<file path="src/rtl/lfl1402_line_peak_if.sv">
// Sensor-side inputs and line-feature results of the LFL1402 line peak reducer.
interface lfl1402_line_peak_if #(
    parameter int unsigned DW = 8
) ();
    logic          clk_lfl1402;
    logic          clk_st_lfl1402;
    logic [DW-1:0] adc_data;
    logic [DW-1:0] thr;
    logic [DW-1:0] peak_val;
    logic [7:0]    peak_idx;
    logic [7:0]    above_cnt;
    logic [7:0]    first_idx;
    logic [7:0]    last_idx;
    logic          result_valid;
    logic          line_short;

    modport master (
        output clk_lfl1402, clk_st_lfl1402, adc_data, thr,
        input  peak_val, peak_idx, above_cnt, first_idx, last_idx, result_valid, line_short
    );

    modport slave (
        input  clk_lfl1402, clk_st_lfl1402, adc_data, thr,
        output peak_val, peak_idx, above_cnt, first_idx, last_idx, result_valid, line_short
    );
endinterface

</file>
<file path="src/rtl/lfl1402_line_peak.sv">
// Samples the LFL1402 video ADC once per pixel and reduces each line to
// peak value/index, above-threshold count and first/last above-threshold index.
module lfl1402_line_peak #(
    parameter int unsigned NPIX       = 128,
    parameter int unsigned SAMPLE_DLY = 20,
    parameter int unsigned DW         = 8
) (
    input  logic clk,
    input  logic rst,
    lfl1402_line_peak_if.slave bus
);

    localparam int unsigned IW = 8;
    localparam int unsigned CW = (SAMPLE_DLY > 1) ? $clog2(SAMPLE_DLY) : 1;
    localparam logic [IW-1:0] LAST_PIX = IW'(NPIX - 1);
    localparam logic [CW-1:0] DLY_LOAD = CW'(SAMPLE_DLY - 1);

    typedef enum logic [2:0] {
        S_IDLE,
        S_ARM,
        S_WAIT,
        S_SAMPLE,
        S_DONE
    } state_t;

    state_t        state;
    state_t        state_nxt;

    logic          sclk_prev;
    logic          sclk_rise_c;
    logic          early_c;
    logic          start_c;
    logic          load_dly_c;
    logic          sample_c;
    logic          publish_c;

    logic [CW-1:0] dly_cnt;
    logic [IW-1:0] pix_idx;
    logic [IW-1:0] acc_max_idx;
    logic [IW-1:0] acc_cnt;
    logic [IW-1:0] acc_first;
    logic [IW-1:0] acc_last;
    logic [DW-1:0] acc_max;
    logic [DW-1:0] thr_lat;
    logic          seen_above;

    assign sclk_rise_c = bus.clk_lfl1402 & ~sclk_prev;

    // A start inside a line (after pixel 0 has been taken, or mid-sample) aborts it.
    assign early_c = sclk_rise_c & bus.clk_st_lfl1402 &
                     (((state == S_ARM) & (pix_idx != '0)) |
                      (state == S_WAIT) | (state == S_SAMPLE));

    // State register
    always_ff @(posedge clk) begin
        if (rst) begin
            state <= S_IDLE;
        end else begin
            state <= state_nxt;
        end
    end

    // Next-state logic
    always_comb begin
        state_nxt = state;
        case (state)
            S_IDLE: begin
                if (sclk_rise_c && bus.clk_st_lfl1402) begin
                    state_nxt = S_ARM;
                end
            end
            S_ARM: begin
                if (early_c) begin
                    state_nxt = S_ARM;
                end else if (sclk_rise_c && !bus.clk_st_lfl1402) begin
                    state_nxt = S_WAIT;
                end
            end
            S_WAIT: begin
                if (early_c) begin
                    state_nxt = S_ARM;
                end else if (dly_cnt <= CW'(1)) begin
                    state_nxt = S_SAMPLE;
                end
            end
            S_SAMPLE: begin
                if (early_c) begin
                    state_nxt = S_ARM;
                end else if (pix_idx == LAST_PIX) begin
                    state_nxt = S_DONE;
                end else begin
                    state_nxt = S_ARM;
                end
            end
            S_DONE: begin
                state_nxt = S_IDLE;
            end
            default: begin
                state_nxt = S_IDLE;
            end
        endcase
    end

    // Datapath control strobes
    always_comb begin
        start_c    = 1'b0;
        load_dly_c = 1'b0;
        sample_c   = 1'b0;
        publish_c  = 1'b0;
        case (state)
            S_IDLE:   start_c    = sclk_rise_c & bus.clk_st_lfl1402;
            S_ARM:    load_dly_c = sclk_rise_c & ~bus.clk_st_lfl1402;
            S_SAMPLE: sample_c   = ~early_c;
            S_DONE:   publish_c  = 1'b1;
            default:  ;
        endcase
        if (early_c) begin
            start_c = 1'b1;
        end
    end

    // Accumulators, settling counter and registered results
    always_ff @(posedge clk) begin
        if (rst) begin
            sclk_prev        <= 1'b0;
            dly_cnt          <= '0;
            pix_idx          <= '0;
            acc_max          <= '0;
            acc_max_idx      <= '0;
            acc_cnt          <= '0;
            acc_first        <= '0;
            acc_last         <= '0;
            seen_above       <= 1'b0;
            thr_lat          <= '0;
            bus.peak_val     <= '0;
            bus.peak_idx     <= '0;
            bus.above_cnt    <= '0;
            bus.first_idx    <= '0;
            bus.last_idx     <= '0;
            bus.result_valid <= 1'b0;
            bus.line_short   <= 1'b0;
        end else begin
            sclk_prev        <= bus.clk_lfl1402;
            bus.result_valid <= publish_c;
            bus.line_short   <= early_c;

            if (start_c) begin
                thr_lat     <= bus.thr;
                pix_idx     <= '0;
                acc_max     <= '0;
                acc_max_idx <= '0;
                acc_cnt     <= '0;
                acc_first   <= '0;
                acc_last    <= '0;
                seen_above  <= 1'b0;
            end

            if (load_dly_c) begin
                dly_cnt <= DLY_LOAD;
            end else if ((state == S_WAIT) && (dly_cnt != '0)) begin
                dly_cnt <= dly_cnt - CW'(1);
            end

            if (sample_c) begin
                // Strict compare keeps the lowest index on ties.
                if ((bus.adc_data > acc_max) || (pix_idx == '0)) begin
                    acc_max     <= bus.adc_data;
                    acc_max_idx <= pix_idx;
                end
                if (bus.adc_data > thr_lat) begin
                    acc_cnt  <= acc_cnt + IW'(1);
                    acc_last <= pix_idx;
                    if (!seen_above) begin
                        acc_first  <= pix_idx;
                        seen_above <= 1'b1;
                    end
                end
                if (pix_idx != LAST_PIX) begin
                    pix_idx <= pix_idx + IW'(1);
                end
            end

            if (publish_c) begin
                bus.peak_val  <= acc_max;
                bus.peak_idx  <= acc_max_idx;
                bus.above_cnt <= acc_cnt;
                bus.first_idx <= acc_first;
                bus.last_idx  <= acc_last;
            end
        end
    end

endmodule

</file>
<file path="src/flat_wrapper.sv">
// flat-port wrapper written by rule: the top's interface ports become plain ports
module lfl1402_line_peak_flat 
#(
    parameter int unsigned NPIX       = 128,
    parameter int unsigned SAMPLE_DLY = 20,
    parameter int unsigned DW         = 8
)
  (clk, rst, bus_clk_lfl1402, bus_clk_st_lfl1402, bus_adc_data, bus_thr, bus_peak_val, bus_peak_idx, bus_above_cnt, bus_first_idx, bus_last_idx, bus_result_valid, bus_line_short);
  lfl1402_line_peak_if #(.DW(DW)) bus_i ();
  input  logic clk;
  input  logic rst;
  input wire logic [$bits(bus_i.clk_lfl1402)-1:0] bus_clk_lfl1402;
  input wire logic [$bits(bus_i.clk_st_lfl1402)-1:0] bus_clk_st_lfl1402;
  input wire logic [$bits(bus_i.adc_data)-1:0] bus_adc_data;
  input wire logic [$bits(bus_i.thr)-1:0] bus_thr;
  output wire logic [$bits(bus_i.peak_val)-1:0] bus_peak_val;
  output wire logic [$bits(bus_i.peak_idx)-1:0] bus_peak_idx;
  output wire logic [$bits(bus_i.above_cnt)-1:0] bus_above_cnt;
  output wire logic [$bits(bus_i.first_idx)-1:0] bus_first_idx;
  output wire logic [$bits(bus_i.last_idx)-1:0] bus_last_idx;
  output wire logic [$bits(bus_i.result_valid)-1:0] bus_result_valid;
  output wire logic [$bits(bus_i.line_short)-1:0] bus_line_short;
  assign bus_i.clk_lfl1402 = bus_clk_lfl1402;
  assign bus_i.clk_st_lfl1402 = bus_clk_st_lfl1402;
  assign bus_i.adc_data = bus_adc_data;
  assign bus_i.thr = bus_thr;
  assign bus_peak_val = bus_i.peak_val;
  assign bus_peak_idx = bus_i.peak_idx;
  assign bus_above_cnt = bus_i.above_cnt;
  assign bus_first_idx = bus_i.first_idx;
  assign bus_last_idx = bus_i.last_idx;
  assign bus_result_valid = bus_i.result_valid;
  assign bus_line_short = bus_i.line_short;
  lfl1402_line_peak #(.NPIX(NPIX), .SAMPLE_DLY(SAMPLE_DLY), .DW(DW)) u_core (.clk(clk), .rst(rst), .bus(bus_i));
endmodule
</file>
<file path="config.mk">
export PLATFORM = ihp-sg13g2
export DESIGN_NAME = lfl1402_line_peak_flat
export DESIGN_NICKNAME = d
export VERILOG_FILES = /design/src/rtl/lfl1402_line_peak_if.sv /design/src/rtl/lfl1402_line_peak.sv /design/src/flat_wrapper.sv
export SDC_FILE = /design/constraint.sdc
export NUM_CORES = 1
export LEC_CHECK = 0
export BUFFER_PORTS_ARGS = -buffer_cell sg13g2_buf_2
export CORE_ASPECT_RATIO = 1.25
export CORE_MARGIN = 20
export CORE_UTILIZATION = 59
export DETAILED_ROUTE_END_ITERATION = 16
export PLACE_DENSITY = 0.82
export SKIP_CTS_REPAIR_TIMING = 1
export SYNTH_ARGS = -nofsm -noshare
export SYNTH_HDL_FRONTEND = slang
export SYNTH_SLANG_ARGS = --single-unit
</file>
<file path="constraint.sdc">
create_clock -name clk -period 1.65 [get_ports clk]
set_input_delay 0.165 -clock clk [delete_from_list [all_inputs] [get_ports clk]]
set_output_delay 0.165 -clock clk [all_outputs]
set_load 0.005 [all_outputs]
</file>
==> flow_summary.toml, run 1 <==
[layout]
final_cell_count_no_fill = 814
nNetsFinal = 832
fin_util_pct = 74.5
n_antenna_cell = 0
layout-drive-gt1-share_pct = 10.9
areaGrowthSynthToFinish_pct = 20.9

[timing]
whs_ns = 0.0435
drv_slew = 0
worst_slew_pin_slew_ns = 0.357
drv_fanout = 1
setup_viol = 0
slew_headroom_pct = 85.8
fin_crit_sh_pct = 94.7
hold_viol = 0
clock_skew_ns = 0.00559
period_needed_ns = 1.56
max_freq_mhz = 640

[yosys]
synthCells = 617
synth_top_area_share_pct = 52.8
yosys_most_used_dff = "dfrbpq_1"
yosysSeqAreaShare_pct = 52.8
yosys.cell_count.top_type = "nand2_1"
synthTopCellsByCount = "131 x nand2_1, 108 x dfrbpq_1, 69 x a21oi_1"
syn_area_sq_mm = 0.0100
synth-seq-cells = 108
yosys_warnings = 1
yosysTopAreaCell = "dfrbpq_1"
yosys-top-cells-area = "dfrbpq_1 53%, nand2_1 9.5%, a21oi_1 6.2%"
ys_types = 33
syn_avg_cell_area_sq_um = 16.2

[drt]
drt-initial-drc-count = 328
antenna_left = 0
wl_per_cell_microns = 22.9
drc = 0
drt-pass1-iter-count = 4
vias_per_cell = 5.74
wl_mm = 18.6
vias = 4676

[die]
start_util_pct = 61.7
die_area_sq_mm = 0.0291
num_rows = 37
num_tap_cells = 0
ios = 62
coreArea_sq_mm = 0.0162
die_w_microns = 157
die_h_microns = 186

[power]
p_sw_uw = 852
pwr-share-comb_pct = 2.9
sw_frac_of_total_pct = 14.4
p_int_uw = 5080
power.density_mw_per_mm2 = 490
p_clk_share_pct = 36.9
vdd_ir_drop_max_uv = 16900
seqPwrFrac_pct = 60.2
p_leak_uw = 0.320

[worst_setup_path]
critical_path.endpoint_type = "register"
rr_startpoint = "u_core.pix_idx[4]$_SDFF_PP0_"
worst_setup_path_start_kind = "register"
worstSetupPathType = "register to register"
ff2ff_path_depth = 8
critPathRequiredTime_ns = 1.83
path_max_fanout = 7
r2r_end = "u_core.acc_cnt[4]$_SDFF_PP0_"
reg2reg_slack_ns = 0.09
crit_arrival_ns = 1.74

[placed_design]
hpwl_mm = 14.4
gp_congestion = 0.507
io_buffers = 61
dp_cells = 790

[min_path]
min_from = "bus_thr[3]"
min_path_cells = 3
hold_end = "u_core.thr_lat[3]$_SDFFE_PP0P_"
hp-class = "input port to register"

[flow_run]
drv_cap = 0

[clock_tree]
root_buffer = "buf_8"
cts_sinks = 108
cts_tree = "done"
numCtsBuffers = 17
path_clk_slew_ns = 0.03
clock_latency_ns = 0.30
clock_path_buffers = 2
htree_levels = 4

[global_routing]
antenna_found_initial = 0
overflow = 0
grt_pass1_wl_mm = 29.6
grt_max_degree = 17
first_global_vias = 4575
grtUsageTotal_pct = 9.05

[outcome]
status = "finished with violations"
violations = "fanout limit"
[how the worst max path moves through the flow]
stage,depth (start not counted),to,slack (ns),from
finish,8,u_core.acc_cnt[4]$_SDFF_PP0_,0.09,u_core.pix_idx[4]$_SDFF_PP0_
CTS,8,u_core.acc_cnt[4]$_SDFF_PP0_,0.02,u_core.pix_idx[4]$_SDFF_PP0_
global route,8,u_core.acc_cnt[4]$_SDFF_PP0_,-0.02,u_core.pix_idx[5]$_SDFF_PP0_
floorplan,9,u_core.acc_max[6]$_SDFF_PP0_,0.36,u_core.pix_idx[4]$_SDFF_PP0_
detailed placement,8,u_core.acc_cnt[4]$_SDFF_PP0_,0.08,u_core.pix_idx[4]$_SDFF_PP0_
global placement,6,u_core.acc_last[3]$_SDFF_PP0_,0.14,u_core.state[2]$_SDFFE_PP0P_
[registers in the layout (all words and copies together) (netlist names)]
register,cells
u_core.bus.above_cnt,8
u_core.acc_cnt,8
u_core.bus.line_short,1
u_core.bus.first_idx,8
u_core.bus.peak_val,8
u_core.state,3
u_core.seen_above,1
u_core.acc_last,8
u_core.dly_cnt,5
u_core.thr_lat,8
u_core.acc_max,8
u_core.bus.peak_idx,8
u_core.acc_first,8
u_core.bus.last_idx,8
u_core.sclk_prev,1
u_core.pix_idx,8
u_core.acc_max_idx,8
u_core.bus.result_valid,1
[layout by cell type (no fill, tap or decap), types with 2 or more instances in the layout]
cell / n
nor4_2: 2
nand3b_1: 17
and4_1: 3
a221oi_1: 3
nor2_2: 3
dfrbpq_1: 108
buf_16: 16
a22oi_1: 3
nor4_1: 5
and2_1: 26
a21oi_1: 69
nand4_1: 3
a21o_1: 19
tiehi: 108
nor2_1: 24
nor3_1: 13
nand3_1: 11
nand2_1: 131
mux2_1: 21
xnor2_1: 2
o21ai_1: 37
nand2b_1: 21
or2_1: 2
buf_2: 63
buf_1: 53
nor2b_1: 26
nor3_2: 2
inv_1: 17
[area by class of cell]
class                   instances  area, sq um
clock buffers                  17          749
clock inverters                 4         21.8
fillers                       756         4140
inverters                      13         70.8
multi-input cells             448         4240
flip-flops and latches        108         5290
tie cells                     108          784
repair buffers                116          956
[per-stage QoR]
stage	power, uW	instance area, sq um	setup WS (ns)	TNS (ns)
after floorplan	3720	10800	0.360	0
after global placement	3760	11300	0.139	0
after detailed placement	3770	11300	0.0769	0
after CTS	5960	12100	0.0189	0
after global routing	6090	12100	-0.0242	-0.0517
final	5930	12100	0.0879	0
[layer usage]
layer   global-route usage (%)  routed length, microns  vias up
Metal5                       0                       3        -
Metal4                   0.460                    1230        2
Metal3                    11.7                    6730      168
Metal2                    25.8                   10700     2063
Metal1                       -                       -     2443
[kinds of logic (layout without fill, tap and decap cells)]
| family | count (synthesis) | after routing | share of synthesized area, % |
|---|---|---|---|
| flip-flops | 108 | 108 | 52.8 |
| AND/OR/NAND/NOR | 291 | 291 | 25.0 |
| AO/OA/AOI/OAI | 133 | 133 | 13.0 |
| XOR/XNOR | 3 | 3 | 0.435 |
| other | 1 | 108 | 0.0724 |
| buffers and inverters | 60 | 150 | 4.84 |
| multiplexers | 21 | 21 | 3.80 |
[critical path, stage by stage, from the launching register on]
cell and delay (ns):
dfrbpq_1 0.25, nor4_2 0.20, nand3_1 0.19, a21oi_2 0.11, buf_1 0.16, buf_1 0.16
buf_1 0.15, nor2b_1 0.12, mux2_1 0.11
[power by group through the flow]
stage               clock network, uW  registers (uW)  logic [uW]
global placement                    0            3600         160
detailed placement                  0            3600         165
CTS                              2220            3570         166
global route                     2330            3570         195
finish                           2190            3570         173
floorplan                           0            3600         123
No activity file was read; power rests on OpenSTA's default activity.
==> inputs of run 2 (changes only) <==
--- a/config.mk
+++ b/config.mk
@@ -10,6 +10,7 @@
 export CORE_MARGIN = 20
 export CORE_UTILIZATION = 59
 export DETAILED_ROUTE_END_ITERATION = 16
+export GPL_TIMING_DRIVEN = 0
 export PLACE_DENSITY = 0.82
 export SKIP_CTS_REPAIR_TIMING = 1
 export SYNTH_ARGS = -nofsm -noshare
==> run 2 against run 1 <==
The flow still finishes with violations (fanout limit); largest cell class unchanged; largest power group unchanged; die area is the same; highest routed layer unchanged; hold slack lost 0.0031 ns; register-to-register slack is essentially flat; clock power is essentially flat.
==> flow_summary.toml, run 2 (synthesized netlist as in run 1, its figures left out) <==
[timing]
max_freq_mhz = 642
drv_slew = 0
drv_fanout = 1
setup_viol = 0
rsz0062_at_grt = "false"
clock_skew_ns = 0.00781
period_needed_ns = 1.56
fin_crit_sh_pct = 94.4
hold_viol = 0
slew_headroom_pct = 88.2
worst_slew_pin_slew_ns = 0.296

[drt]
wl_per_cell_microns = 23.6
vias = 4767
drt-initial-drc-count = 286
drt-pass1-iter-count = 4
vias_per_cell = 5.68
wl_mm = 19.8
antenna_left = 0
drc = 0

[worst_setup_path]
worstSetupStartpoint = "u_core.pix_idx[1]$_SDFF_PP0_"
path_max_fanout = 8
crit_arrival_ns = 1.74
worst_setup_path_start_kind = "register"
r2r_end = "u_core.acc_max_idx[1]$_SDFF_PP0_"
crit_chain = "buf_4, nor4_2, a221oi_1, buf_2, nand2_1, a221oi_1, a21o_1, buf_8, buf_8, buf_2, a21o_1"
ff2ff_path_depth = 11
reg2reg_slack_ns = 0.09
worstSetupPathType = "register to register"
slowest_delay_ns = 0.19
critical_path.endpoint_type = "register"
crit_end = "u_core.acc_max_idx[1]$_SDFF_PP0_"
critPathRequiredTime_ns = 1.83
cpMaxStageDelayCell = "nor4_2"
rr_startpoint = "u_core.pix_idx[1]$_SDFF_PP0_"

[global_routing]
grt_max_degree = 17
first_global_vias = 4656
overflow = 0
antenna_found_initial = 0
grt_pass1_wl_mm = 30.7
grtUsageTotal_pct = 9.47

[placed_design]
dp_cells = 814
hpwl_mm = 15.6
place_area_sq_mm = 0.0116
gp_congestion = 0.496
io_buffers = 59

[power]
vdd_ir_drop_max_uv = 7540
sw_frac_of_total_pct = 14.6
p_clk_share_pct = 36.8
p_sw_uw = 870
power.density_mw_per_mm2 = 481
p_leak_uw = 0.309
p_int_uw = 5090
seqPwrFrac_pct = 59.9
pwr-share-comb_pct = 3.3
p_total_uw = 5960

[clock_tree]
cts_sinks = 108
clock_path_buffers = 2
path_clk_slew_ns = 0.03
root_buffer = "buf_8"
clock_latency_ns = 0.30
cts_tree = "done"
htree_levels = 4
numCtsBuffers = 17

[flow_run]
drv_cap = 0

[layout]
seq_area_sq_mm = 0.00529
mostFrequentLayoutCells = "131 x nand2_1, 108 x dfrbpq_1, 108 x tiehi"
final_common_cell = "nand2_1"
fill_cells = 723
layout-drive-gt1-share_pct = 12.7
fin_area_sq_mm = 0.0124
nNetsFinal = 858
multi_input_area_sq_mm = 0.00425
n_antenna_cell = 0
areaGrowthSynthToFinish_pct = 23.7
final_cell_count_no_fill = 840

[outcome]
violations = "fanout limit"
status = "finished with violations"

[min_path]
hp-class = "input port to register"
min_path_cells = 3

[die]
num_tap_cells = 0
ios = 62
start_util_pct = 61.7
coreArea_sq_mm = 0.0162
die_h_microns = 186
num_rows = 37
die_w_microns = 157
die_area_sq_mm = 0.0291
==> run 2: cell count changes in the layout (fill, tap and decap cells not counted), sizes merged <==
cell	previous run	this run
buf	133	159
==> run 2: power by group through the flow <==
| stage | Sequential, uW | Combinational (uW) | Clock [uW] |
|---|---|---|---|
| CTS | 3570 | 187 | 2220 |
| global route | 3570 | 219 | 2320 |
| detailed placement | 3600 | 186 | 0 |
| global placement | 3600 | 168 | 0 |
| floorplan | 3600 | 123 | 0 |
| finish | 3570 | 196 | 2200 |
==> run 2: layout make-up <==
| type | count | area share [%] |
|---|---|---|
| plain buffers | 47 | 3.35 |
| clock buffers | 17 | 6.05 |
| clock inverters | 4 | 0.176 |
| inverters | 13 | 0.571 |
| multi-input cells | 448 | 34.3 |
| flip-flops and latches | 108 | 42.7 |
| tie cells | 108 | 6.32 |
| repair buffers | 95 | 6.59 |
==> run 2: layer usage <==
layer | part of all wire, % | wire (microns) | global-route usage [%]
Metal4 | 6.2 | 1230 | 0.635
Metal5 | 0.21 | 41 | 0
Metal3 | 37 | 7310 | 12.4
Metal2 | 57 | 11200 | 26.7
==> run 2: worst max-delay path, delay by kind of cell (launching register included) <==
family	cells	cell delay, ns
buffers and inverters	5	0.51
AO/OA/AOI/OAI	4	0.50
AND/OR/NAND/NOR	2	0.26
flip-flops	1	0.17
==> run 2: worst min path at each step <==
stage | start | slack, ns | end
2_1_floorplan | bus_clk_lfl1402 | 0.26 | u_core.sclk_prev$_SDFF_PP0_
3_3_place_gp | u_core.acc_last[4]$_SDFF_PP0_ | 0.28 | u_core.bus.last_idx[4]$_SDFFE_PP0P_
3_5_place_dp | u_core.acc_first[5]$_SDFF_PP0_ | 0.29 | u_core.bus.first_idx[5]$_SDFFE_PP0P_
4_1_cts | bus_thr[1] | 0.03 | u_core.thr_lat[1]$_SDFFE_PP0P_
5_1_grt | bus_clk_lfl1402 | 0.03 | u_core.sclk_prev$_SDFF_PP0_
6_report | bus_thr[5] | 0.04 | u_core.thr_lat[5]$_SDFFE_PP0P_
==> run 2: through the flow <==
step / utilization, % / hold WS (ns) / TNS, ns / setup slack (ns)
finish: 76.3 / 0.0405 / 0 / 0.0927
global route: 76.3 / 0.0301 / 0 / 0.00351
CTS: 75.9 / 0.0313 / -1.06 / -0.0839
detailed placement: 71.1 / 0.287 / -6.60 / -0.211
global placement: 69.7 / 0.283 / 0 / 0.176
floorplan: - / 0.255 / 0 / 0.360
